$ cat config.mk
export PLATFORM = ihp-sg13g2
export DESIGN_NAME = alu_share_arbiter
export DESIGN_NICKNAME = d
export VERILOG_FILES = /design/src/rtl/alu_share_arbiter.sv
export SDC_FILE = /design/constraint.sdc
export NUM_CORES = 1
export LEC_CHECK = 0
export ABC_AREA = 0
export BUFFER_PORTS_ARGS = -buffer_cell sg13g2_buf_2
export CORE_ASPECT_RATIO = 1.4
export CORE_UTILIZATION = 30
export CTS_CLUSTER_SIZE = 5
export DETAILED_ROUTE_END_ITERATION = 12
export PLACE_DENSITY_LB_ADDON = 0.25
export SLEW_MARGIN = 15
export SYNTH_ARGS = -nofsm -noshare
export SYNTH_HDL_FRONTEND = slang
export SYNTH_SLANG_ARGS = --single-unit
$ cat constraint.sdc
create_clock -name clk -period 2.7 [get_ports clk]
set_clock_uncertainty 0.1 [all_clocks]
set_input_delay 0.135 -clock clk [delete_from_list [all_inputs] [get_ports clk]]
set_output_delay 0.135 -clock clk [all_outputs]
set_load 0.03 [all_outputs]
$ cat src/rtl/alu_share_arbiter.sv
// Round-robin arbiter sharing one combinational ALU between two requesters.
// One op in flight: accept -> ISSUE (ALU evaluates) -> RESP (held until consumed).
module alu_share_arbiter #(
  parameter int DATA_W = 32,
  parameter int OP_W   = 4
) (
  input  logic              clk,
  input  logic              rst,
  input  logic              req0_valid,
  output logic              req0_ready,
  input  logic [OP_W-1:0]   req0_op,
  input  logic [DATA_W-1:0] req0_a,
  input  logic [DATA_W-1:0] req0_b,
  input  logic              req1_valid,
  output logic              req1_ready,
  input  logic [OP_W-1:0]   req1_op,
  input  logic [DATA_W-1:0] req1_a,
  input  logic [DATA_W-1:0] req1_b,
  output logic              rsp0_valid,
  input  logic              rsp0_ready,
  output logic              rsp1_valid,
  input  logic              rsp1_ready,
  output logic [DATA_W-1:0] rsp_result,
  output logic [2:0]        rsp_flags,
  output logic [OP_W-1:0]   alu_op,
  output logic [DATA_W-1:0] alu_a,
  output logic [DATA_W-1:0] alu_b,
  input  logic [DATA_W-1:0] alu_out,
  input  logic              alu_ov,
  input  logic              alu_zero,
  input  logic              alu_neg
);

  typedef enum logic [1:0] {IDLE = 2'd0, ISSUE = 2'd1, RESP = 2'd2} state_t;

  state_t            state_reg, state_next;
  logic              owner_reg, owner_next;
  logic              last_served_reg, last_served_next;
  logic [OP_W-1:0]   op_reg, op_next;
  logic [DATA_W-1:0] a_reg, a_next;
  logic [DATA_W-1:0] b_reg, b_next;
  logic [DATA_W-1:0] result_reg, result_next;
  logic [2:0]        flags_reg, flags_next;

  logic [1:0] req_valid, req_ready, grant, rsp_valid, rsp_ready;

  assign req_valid = {req1_valid, req0_valid};
  assign rsp_ready = {rsp1_ready, rsp0_ready};

  // On a tie the requester that was not served last wins.
  assign grant[0] = req_valid[0] & (~req_valid[1] | last_served_reg);
  assign grant[1] = req_valid[1] & (~req_valid[0] | ~last_served_reg);

  genvar gi;
  generate
    for (gi = 0; gi < 2; gi++) begin : g_port
      assign req_ready[gi] = ~rst & (state_reg == IDLE) & grant[gi];
      assign rsp_valid[gi] = (state_reg == RESP) & (owner_reg == 1'(gi));
    end
  endgenerate

  assign req0_ready = req_ready[0];
  assign req1_ready = req_ready[1];
  assign rsp0_valid = rsp_valid[0];
  assign rsp1_valid = rsp_valid[1];
  assign rsp_result = result_reg;
  assign rsp_flags  = flags_reg;
  assign alu_op     = op_reg;
  assign alu_a      = a_reg;
  assign alu_b      = b_reg;

  always_ff @(posedge clk or posedge rst) begin
    if (rst) begin
      state_reg       <= IDLE;
      owner_reg       <= 1'b0;
      last_served_reg <= 1'b1;
      op_reg          <= '0;
      a_reg           <= '0;
      b_reg           <= '0;
      result_reg      <= '0;
      flags_reg       <= '0;
    end else begin
      state_reg       <= state_next;
      owner_reg       <= owner_next;
      last_served_reg <= last_served_next;
      op_reg          <= op_next;
      a_reg           <= a_next;
      b_reg           <= b_next;
      result_reg      <= result_next;
      flags_reg       <= flags_next;
    end
  end

  always_comb begin
    state_next       = state_reg;
    owner_next       = owner_reg;
    last_served_next = last_served_reg;
    op_next          = op_reg;
    a_next           = a_reg;
    b_next           = b_reg;
    result_next      = result_reg;
    flags_next       = flags_reg;
    case (state_reg)
      IDLE: begin
        if (grant[0]) begin
          op_next    = req0_op;
          a_next     = req0_a;
          b_next     = req0_b;
          owner_next = 1'b0;
          state_next = ISSUE;
        end else if (grant[1]) begin
          op_next    = req1_op;
          a_next     = req1_a;
          b_next     = req1_b;
          owner_next = 1'b1;
          state_next = ISSUE;
        end
      end
      ISSUE: begin
        result_next = alu_out;
        flags_next  = {alu_ov, alu_zero, alu_neg};
        state_next  = RESP;
      end
      RESP: begin
        if (rsp_ready[owner_reg]) begin
          last_served_next = owner_reg;
          state_next       = IDLE;
        end
      end
      default: state_next = IDLE;
    endcase
  end

endmodule
After elaboration in Yosys (flattened, before gate mapping)
Index checks and enable logic that the tools add are counted.

word-level totals
  flip-flop bits (word level) = 107
  input port bits = 177
  output and inout bits = 107
  word-level logic and storage cells = 46

cells by class
  $lt $le $gt $ge = 1
  equal/unequal tests = 4
  muxes and demuxes = 14
  bitwise gates (word level) = 14
  reductions and logical operators = 5

operator list
  operator                                                                       number
  32-bit two-way mux                                                             4
  4-bit two-way mux                                                              2
  1-bit AND                                                                      7
  2-bit two-way mux                                                              3
  2-bit one-hot mux with 3 select lines                                          1
  2-bit AND reduction                                                            3
  1-bit NOT                                                                      5
  1-bit two-way mux                                                              4
  3-bit inequality test (second input constant)                                  1
  2-bit by 1-bit == test with 1-bit output (second input constant)               1
  2-bit == test (second input constant)                                          1
  2-bit logical NOT                                                              1
  1-bit by 2-bit less-than comparator with 1-bit output (second input constant)  1
  2-bit by 1-bit inequality test with 1-bit output (second input constant)       1
  1-bit OR                                                                       2
  2-bit nonzero test                                                             1

Logic depth before layout (Yosys ltp)
Gate-level depths: netlist (run 1).

  depth after elaboration = 6
  gate-level depth with buffers = 6
  gate-level depth less buffers = 3

Worst setup path after synthesis (run 1)
Ideal clock, no wire load.

  path type = input -> output
  start point = input rst
  end point = output req0_ready
  data arrival time = 2.086 ns
  data required time = 2.465 ns
  slack = 0.379 ns
  cell stages on the path = 2
  buffers on the path = 0
  path through = inv_1 > and2_1

between the ends
  longest elaborated chain between the ends = 3

RTL lines
  what                     line  source
  from (decl)              8     input logic rst,
  1-bit NOT                57    assign req_ready[gi] = ~rst & (state_reg == IDLE) & grant[gi];
  1-bit AND (2 in series)  57
  to (decl)                10    output logic req0_ready,

Every way passes these cells.

Worst setup path in the final report (run 1)
  start point = register state_reg[1]
  end point = register b_reg[28], in the netlist alu_b[28]

between the ends
  longest elaborated chain between the ends = 2

RTL lines
  what                                  line  source
  from (decl)                           36    state_t state_reg, state_next;
  from (signal assigned)                83    state_reg <= state_next;
  2-bit logical NOT                     103   case (state_reg)
  2-bit AND reduction (no source line)  --
  to (signal assigned)                  88    b_reg <= b_next;
  to (decl)                             41    logic [DATA_W-1:0] b_reg, b_next;

Every way passes these cells.
A chain may end at the register's enable or synchronous reset.

==> run_results.csv, run 1 <==
group,metric,value,unit
drt,drc_errors,0,
timing,setup-violations-final,0,
placed_design,numPortBuffers,283,
finish,multiInputGateArea,0.004306,sq mm
drt,wl_metal2,18100,um
drt,drt_iter0_drc,363,
synthesis,seq_area_frac_synth,0.4797,
global_route,grt_pass1_vias,6485,
finish,area_delta_synth_final,42.26,%
timing,max_freq,651.2,MHz
worst_setup_path,path_cells,"nor2_1 > buf_2 > buf_2 > buf_1 > a21oi_1 > a21oi_1",
worst_setup_path,critPathMaxFanout,8,
worst_setup_path,startpoint_type,"flop",
worst_setup_path,slowest_delay,0.35,ns
timing,tightest_slew,0.4304,ns
floorplan,rows,59,
clock_tree,postCtsSetupBuffers,0,
timing,hold_viol,0,
power_and_ir_drop,combPwrFrac,0.382,
outcome,violations,"max-fanout violations",
clock_tree,htreeDepth,4,
floorplan,die_h,260.8,um
outcome,outcome,"complete, but fails checks",
synthesis,synth_commonest_cells,"a21oi_1 (138), dfrbpq_1 (107), and2_1 (72)",
worst_setup_path,worstSetupPathType,"reg2reg",
drt,drt-total-wl,33090,um
worst_setup_path,cp_slowest_cell,"nor2_1",
drt,postRouteAntennaNets,0,
synthesis,synthFlopType,"dfrbpq_1",
clock_tree,cts-root-buf,"buf_8",
synthesis,synth_most_common_cell,"a21oi_1",
synthesis,yosysTopAreaCell,"dfrbpq_1",
global_route,grt_remaining_overflow,0,
drt,dr.pass1.iters,4,
floorplan,fp.dieW,196.3,um
timing,finalCriticalPeriod,1.536,ns
clock_tree,cts.sinks,107,
drt,wl_metal3,14440,um
power_and_ir_drop,vdd.ir_drop.worst,0.005879,V
worst_setup_path,arrival,1.61,ns
timing,drv_fanout,1,
clock_tree,cts_inserted_buffers,17,
global_route,grt_pass1_wl,48410,um
power_and_ir_drop,p_per_area,508.1,mW/mm^2
floorplan,die-area,0.05119,sq mm
synthesis,synth_top_area_share,0.4797,
drt,vias_per_cell,5.938,
global_route,antenna_found_initial,0,
clock_tree,cts_tree,"done",
floorplan,nWellTaps,0,
finish,final_core_util,0.4334,
clock_tree,cts-hold-fix-buffers,105,
finish,drive_above_1_share,0.2946,
timing,period_share,0.5688,
power_and_ir_drop,internal_power,0.005275,W
timing,drv_slew,0,
synthesis,synth-warning-count,1,
power_and_ir_drop,pwr-share-seq,0.444,
finish,seq_area,0.005242,sq mm
drt,maxUsedRoutingLayer,"Metal5",
clock_tree,clkLatencyLatePin,0.30,ns
clock_tree,clkSlewWorstSetupHoldPaths,0.03,ns
worst_setup_path,required,2.77,ns
timing,relSlewSlack,0.8284,
drt,routed_wire_length_per_instance,31.76,um
flow_run,max-cap-violations,0,
timing,rsz0062_at_grt,"false",
drt,wl_metal4,535,um
worst_setup_path,cp-end-kind,"flop",
clock_tree,ctsLongestPathBuffers,2,
finish,n_fill_cell,2174,
floorplan,pin_count,284,
global_route,grt.total_usage,0.08437,
synthesis,synth-seq-cells,107,
synthesis,syn_inst,583,
synthesis,syn_avg_cell_area,18.74,sq um
floorplan,start_util,0.3047,
synthesis,synthTopCellsByArea,"dfrbpq_1 (48%), a21oi_1 (11%), a221oi_1 (9.0%)",
floorplan,core,0.03586,sq mm
global_route,grt_max_degree,17,
power_and_ir_drop,p_clk_frac,0.174,
finish,stdcell_area,0.01554,sq mm
finish,nets,1216,
synthesis,synthesis.area,0.01093,sq mm
finish,num_antenna_cells,0,
power_and_ir_drop,sw_frac_of_total,0.3319,
drt,vias,6187,
timing,fin_setup_tns,0,ns
power_and_ir_drop,leakage,1393,nW
hold_path,hold_path_class,"in2reg",
power_and_ir_drop,switchingPower,0.002621,W
placed_design,gp_congestion,0.5566,
placed_design,placedInstanceArea,0.01305,sq mm
placed_design,hpwlAfterDp,25650,um
synthesis,synth_nets,760,
clock_tree,ctsResizeCount,0,
synthesis,synth_cell_type_count,22,
==> path summary, 6_finish.rpt <==
check / from / end / slack (ns) / cells after the start
max: state_reg[1] / alu_b[28] / 1.16 / 6
min: rsp1_ready / state_reg[1] / 0.05 / 4
max reg2reg: state_reg[1] / alu_b[28] / 1.16 / 6
min reg2reg: alu_a[2] / alu_a[2] / 0.18 / 2
max in group asynchronous: rst / alu_b[29] / 1.63 / 5
min in group asynchronous: rst / alu_b[6] / 0.09 / 2
==> cells by family (layout without fill, tap and decap cells) <==
logic type | count (synthesis) | count (layout) | share of synthesized area
compound gates | 278 | 278 | 0.2650
simple gates | 85 | 85 | 0.07091
mux | 35 | 35 | 0.05812
flops | 107 | 107 | 0.4797
buf+inv | 78 | 537 | 0.1262
==> routing by layer <==
metal / vias up / track usage
Metal5: - / 0
Metal4: 2 / 0
Metal3: 120 / 0.1289
Metal2: 2897 / 0.2180
Metal1: 3168 / -
==> final cells by class <==
type | count | share of cell area
clock buffer | 17 | 0.04821
clock inverter | 5 | 0.001751
inverter | 4 | 0.002568
multi-input combinational | 398 | 0.2770
sequential | 107 | 0.3372
timing repair buffer | 511 | 0.3333
==> metrics by stage <==
step	worst slack [ns]	std cells	total power (W)	hold slack, ns
after floorplan	0.3787	583	0.005494	0.1427
after global placement	1.118	915	0.006426	0.1697
after detailed placement	1.116	915	0.006424	0.1737
after CTS	1.083	1042	0.007942	0.01580
after global routing	0.9736	1042	0.008308	0.03557
final	1.164	1042	0.007897	0.04952
==> worst max-delay path: cells and delay by family, from the launching register on <==
kind,cells,cell delay (ns)
AO/OA/AOI/OAI,2,0.18
buffers and inverters,3,0.56
flip-flops,1,0.20
AND/OR/NAND/NOR,1,0.35
==> placed cells by master, fill, tap and decap left out, drive strengths merged <==
| cell | synthesis | routed |
|---|---|---|
| a221oi | 68 | 68 |
| nand2 | 1 | 1 |
| and2 | 72 | 72 |
| dlygate4sd3 | 0 | 105 |
| mux2 | 35 | 35 |
| nand2b | 2 | 2 |
| nor3 | 1 | 1 |
| nor2 | 4 | 4 |
| a21oi | 138 | 138 |
| nor4 | 1 | 1 |
| dfrbpq | 107 | 107 |
| buf | 74 | 423 |
| nor2b | 2 | 2 |
| or2 | 2 | 2 |
| o21ai | 71 | 71 |
| a21o | 1 | 1 |
| inv | 4 | 9 |
==> power groups by stage <==
stage	combinational (W)	sequential, W	clock, W
after detailed placement	0.00292	0.00351	0
after floorplan	0.00133	0.00417	0
final	0.00302	0.00350	0.00138
after CTS	0.00303	0.00350	0.00142
after global placement	0.00291	0.00352	0
after global routing	0.00326	0.00357	0.00148
No activity file was read; power rests on OpenSTA's default activity.
==> run 2: changes to the inputs <==
Clock period 2.7 ns to 1.3 ns, I/O delays scaled along.
==> run 2 against run 1 <==
Compared with the run above:
- count of clock-buffer cells in the layout is the same
- non-clock buffer count is 87 higher
- power up 110%
- sequential cell count unchanged
- global-route usage rose by 0.31 points
- the flow still finishes with violations (max-fanout violations)
- combinational power increased by 120%
- clock power increased by 110%
- final cell count rose by 8.3%
- hold slack worse by 0.029 ns
- sequential power grew 110%
==> run_results.csv, run 2 (same netlist as run 1, synthesis figures left out) <==
group,metric,value,unit
clock_tree,cts-root-buf,"buf_8",
timing,tightest_slew,0.2464,ns
power_and_ir_drop,leakage,1338,nW
floorplan,die-area,0.05119,sq mm
drt,postRouteAntennaNets,0,
drt,vias_per_cell,5.693,
timing,rsz0062_at_grt,"false",
global_route,antenna_found_initial,0,
drt,dr.pass1.iters,4,
placed_design,numPortBuffers,283,
timing,drv_slew,0,
drt,drt_iter0_drc,399,
global_route,grt_remaining_overflow,0,
flow_run,max-cap-violations,0,
worst_setup_path,cp-end-kind,"primary output",
drt,routed_wire_length_per_instance,30.18,um
power_and_ir_drop,pwr-share-seq,0.434,
clock_tree,ctsLongestPathBuffers,2,
outcome,outcome,"complete, but fails checks",
drt,wl_metal4,599,um
global_route,grt.total_usage,0.08743,
finish,drive_above_1_share,0.3065,
clock_tree,clkLatencyLatePin,0.30,ns
drt,wl_metal3,14420,um
finish,area_delta_synth_final,55.18,%
timing,fin_setup_tns,0,ns
finish,layout_common_cells,"buf_2 (307), dlygate4sd3_1 (170), a21oi_1 (138)",
worst_setup_path,arrival,1.02,ns
power_and_ir_drop,switchingPower,0.005491,W
floorplan,fp.dieW,196.3,um
drt,drc_errors,0,
worst_setup_path,startpoint_type,"flop",
finish,num_antenna_cells,0,
timing,drv_fanout,1,
timing,period_share,0.9126,
global_route,grt_max_degree,17,
floorplan,start_util,0.3047,
finish,final_common_cell,"buf_2",
power_and_ir_drop,sw_frac_of_total,0.3279,
timing,max_freq,842.9,MHz
floorplan,core,0.03586,sq mm
outcome,violations,"max-fanout violations",
power_and_ir_drop,vdd.ir_drop.worst,0.01319,V
clock_tree,cts_inserted_buffers,17,
placed_design,gp_congestion,0.5431,
worst_setup_path,worstSetupPathType,"reg2out",
timing,finalCriticalPeriod,1.186,ns
clock_tree,clkSlewWorstSetupHoldPaths,0.03,ns
placed_design,hpwlAfterDp,25830,um
timing,setup-violations-final,0,
floorplan,rows,59,
timing,hold_viol,0,
hold_path,hold_path_class,"in2reg",
floorplan,nWellTaps,0,
power_and_ir_drop,p_per_area,987.6,mW/mm^2
clock_tree,cts_tree,"done",
finish,nets,1303,
drt,drt-total-wl,34070,um
timing,relSlewSlack,0.9017,
global_route,grt_pass1_wl,50390,um
finish,stdcell_count,1129,
power_and_ir_drop,p_clk_frac,0.172,
placed_design,dpl.cell_count,938,
clock_tree,htreeDepth,4,
worst_setup_path,required,1.13,ns
drt,vias,6427,
clock_tree,cts.sinks,107,
power_and_ir_drop,internal_power,0.01125,W
floorplan,pin_count,284,
power_and_ir_drop,combPwrFrac,0.394,
worst_setup_path,critPathMaxFanout,6,
global_route,grt_pass1_vias,6803,
floorplan,die_h,260.8,um
drt,wl_metal2,19060,um
clock_tree,postCtsSetupBuffers,0,
-- run 2: critical path, cell delays in order, from the launching register on --
cell	delay, ns
dfrbpq_1	0.20
or2_2	0.20
nor3_2	0.10
and2_1	0.11
buf_4	0.11
-- run 2: final timing paths --
kind	startpoint	end	slack (ns)	cells after the start
max	state_reg[1]	req0_ready	0.11	4
min in group asynchronous	rst	alu_b[5]	0.03	3
min reg2reg	alu_a[13]	alu_a[13]	0.18	2
max in group asynchronous	rst	alu_a[20]	0.64	5
max reg2reg	last_served_reg	alu_a[27]	0.12	5
min	req0_a[5]	alu_a[5]	0.02	4
-- run 2: final cells by class --
| type | instances | area (sq um) |
|---|---|---|
| fillers | 2065 | 18910 |
| repair buffers | 598 | 6570 |
| flip-flops and latches | 107 | 5244 |
| multi-input cells | 398 | 4320 |
| clock buffers | 17 | 749.3 |
| inverters | 4 | 45.36 |
| clock inverters | 5 | 27.22 |
-- run 2: stage by stage --
stage	utilization	area (sq um)	hold slack [ns]	setup slack (ns)	power (W)
floorplan	-	10930	0.07268	0.2257	0.01139
global placement	0.3731	13380	0.1396	0.1431	0.01354
detailed placement	0.3733	13390	0.1445	0.1349	0.01357
CTS	0.4726	16950	0.003079	0.009453	0.01686
global route	0.4728	16960	0.01205	0.007443	0.01759
finish	0.4728	16960	0.02034	0.1136	0.01675
-- run 2: repair_timing --
action,4_1_cts,5_1_grt
hold buffers,170,0
gates resized for setup,3,3
endpoints found under the setup margin,1,2
hold endpoints to repair,105,0
-- run 2: metal layers --
metal	track usage	part of all wire	up-vias
Metal5	0	0	-
Metal4	0.0002581	0.018	0
Metal3	0.1293	0.42	108
Metal2	0.2311	0.56	2972
Metal1	-	-	3347
-- run 2: power by group through the flow --
stage | Clock [W] | Combinational (W) | Sequential (W)
global placement | 0 | 0.00625 | 0.00729
detailed placement | 0 | 0.00626 | 0.00731
finish | 0.00288 | 0.00659 | 0.00727
global route | 0.00307 | 0.00713 | 0.00740
CTS | 0.00295 | 0.00663 | 0.00728
floorplan | 0 | 0.00276 | 0.00863
==> run 3: changes to the inputs <==
Settings changed: CORE_UTILIZATION 30 to 45, SKIP_LAST_GASP set to 1.
==> run 3 against run 2 <==
Compared with the run above:
- the run still ends with max-fanout violations unresolved
- clock power is 2% lower
- non-clock buffer count decreased by 18
- power rose by 1.5%
- sequential power increased by 1%
- maximum frequency fell by 2.5%
- critical path type is now in2out
- combinational power increased by 3%
- die area fell by 29%
- via count rose by 8.2%
- utilization is 24 points higher
- sequential share of layout area increased by 0.11 points
- critical endpoint is now req1_ready
- final cell count shrank 1.6%
- largest power group unchanged
==> run_results.csv, run 3 (same netlist as run 1, synthesis figures left out) <==
group,metric,value,unit
finish,n_fill_cell,999,
worst_setup_path,path_common_cell,"buf_2",
global_route,grt_use_metal2,0.3469,
worst_setup_path,slowest_delay,0.36,ns
global_route,grt.total_usage,0.1306,
global_route,metal3_usage,0.1843,
timing,finalCriticalPeriod,1.216,ns
worst_setup_path,startpoint_type,"input port",
power_and_ir_drop,leakage,613.9,nW
floorplan,core,0.02378,sq mm
worst_setup_path,required,1.13,ns
finish,area_delta_synth_final,54.60,%
clock_tree,cts.sinks,107,
global_route,grt_pass1_wl,53180,um
drt,wl_metal2,18770,um
placed_design,numPortBuffers,283,
timing,max_freq,822.1,MHz
timing,drv_fanout,1,
worst_setup_path,path_cells,"dlygate4sd3_1 > buf_2 > inv_4 > buf_1 > nor4_2 > buf_2",
worst_setup_path,cp-end-kind,"primary output",
worst_setup_path,crit_family,"buffers and inverters",
timing,relSlewSlack,0.9048,
worst_setup_path,worstSetupPathType,"in2out",
drt,dr.pass1.iters,5,
clock_tree,clkSlewWorstSetupHoldPaths,0.03,ns
floorplan,nWellTaps,0,
worst_setup_path,crit_buf_inv,5,
finish,layout_common_cells,"buf_2 (307), dlygate4sd3_1 (161), a21oi_1 (138)",
floorplan,die_h,219.4,um
global_route,grt_busiest_layer,"Metal2",
global_route,antenna_found_initial,0,
placed_design,gp_congestion,0.6080,
worst_setup_path,critPathMaxFanout,6,
finish,nets,1285,
power_and_ir_drop,totalPowerFinal,0.01699,W
finish,final_common_cell,"buf_2",
timing,fin_setup_tns,0,ns
drt,vias,6956,
worst_setup_path,ff2ff_path_depth,5,
clock_tree,cts_tree,"done",
timing,drv_slew,0,
placed_design,dpl.cell_count,926,
floorplan,pin_count,284,
finish,final_core_util,0.7105,
floorplan,rows,48,
floorplan,die-area,0.03657,sq mm
clock_tree,clkLatencyLatePin,0.29,ns
finish,drive_above_1_share,0.3195,
placed_design,hpwlAfterDp,24900,um
timing,hold_viol,0,
power_and_ir_drop,p_per_area,1006,mW/mm^2
worst_setup_path,cp_slowest_cell,"dlygate4sd3_1",
global_route,grt_remaining_overflow,0,
timing,setup-violations-final,0,
finish,stdcell_count,1111,
drt,drc_errors,0,
drt,wl_metal4,2294,um
worst_setup_path,cp.depth,6,
floorplan,fp.dieW,166.7,um
drt,postRouteAntennaNets,0,
hold_path,holdPathStages,4,
hold_path,hold_path_class,"in2reg",
global_route,grt_use_metal4,0.01263,
floorplan,start_util,0.4596,
timing,tightest_slew,0.2386,ns
outcome,outcome,"complete, but fails checks",
clock_tree,cts_inserted_buffers,17,
timing,rsz0062_at_grt,"false",
timing,hold_slack,0.01977,ns
global_route,grt_max_degree,17,
clock_tree,ctsLongestPathBuffers,2,
drt,wl_metal3,15000,um
drt,drt_iter0_drc,537,
power_and_ir_drop,vdd.ir_drop.worst,0.01100,V
timing,period_share,0.9357,
worst_setup_path,arrival,1.05,ns
finish,num_antenna_cells,0,
drt,routed_wire_length_per_instance,32.45,um
drt,vias_per_cell,6.261,
flow_run,max-cap-violations,0,
global_route,grt_pass1_vias,6972,
clock_tree,cts-root-buf,"buf_8",
outcome,violations,"max-fanout violations",
drt,drt-total-wl,36060,um
clock_tree,htreeDepth,4,
-- run 3: changes by cell type in the layout (fill, tap and decap cells not counted), sizes merged --
cell | before | now
dlygate4sd3 | 170 | 161
buf | 445 | 436
-- run 3: final timing paths --
| check | startpoint | endpoint | slack [ns] |
|---|---|---|---|
| max in group asynchronous | rst | rsp_result[10] | 0.30 |
| hold / removal | req0_a[11] | alu_a[11] | 0.02 |
| setup / recovery | req1_valid | req1_ready | 0.08 |
| min in group asynchronous | rst | alu_b[16] | 0.31 |
| setup reg to reg | last_served_reg | alu_a[27] | 0.13 |
| hold reg to reg | alu_b[21] | alu_b[21] | 0.19 |
-- run 3: per-layer routing --
layer / up-vias / share of wire
Metal4: 2 / 0.064
Metal2: 3337 / 0.52
Metal1: 3304 / -
Metal5: - / 0
Metal3: 313 / 0.42
-- run 3: report_power, final --
group / total (W) / internal (W) / switching (W)
Sequential: 0.00737 / 0.00670 / 0.000671
Clock: 0.00283 / 0.00185 / 0.000974
Combinational: 0.00679 / 0.00280 / 0.00400
-- run 3: repair_timing --
action                                 CTS  global route
setup endpoints to repair                9             2
setup buffers                            0             2
hold buffers                           161             0
gates resized for setup                  1             1
endpoints found under the hold margin  108             0
-- run 3: metrics by stage --
step                      worst slack (ns)  instance area [sq um]
after CTS                          0.02120                  16870
final                              0.08358                  16890
after global routing              0.002642                  16890
after floorplan                     0.2257                  10930
after global placement              0.1822                  13450
after detailed placement          -0.01669                  13460
-- run 3: cell type report --
cell class / count / area, sq um / share of cell area
clock inverter: 5 / 27.22 / 0.001611
clock buffer: 17 / 749.3 / 0.04436
timing repair buffer: 580 / 6510 / 0.3854
sequential: 107 / 5242 / 0.3103
multi-input combinational: 398 / 4318 / 0.2556
inverter: 4 / 45.36 / 0.002685
-- run 3: tightest hold or removal path, stage by stage --
cell	delay (ns)
buf_2	0.06
and2_1	0.07
a221oi_1	0.10
a21oi_1	0.08
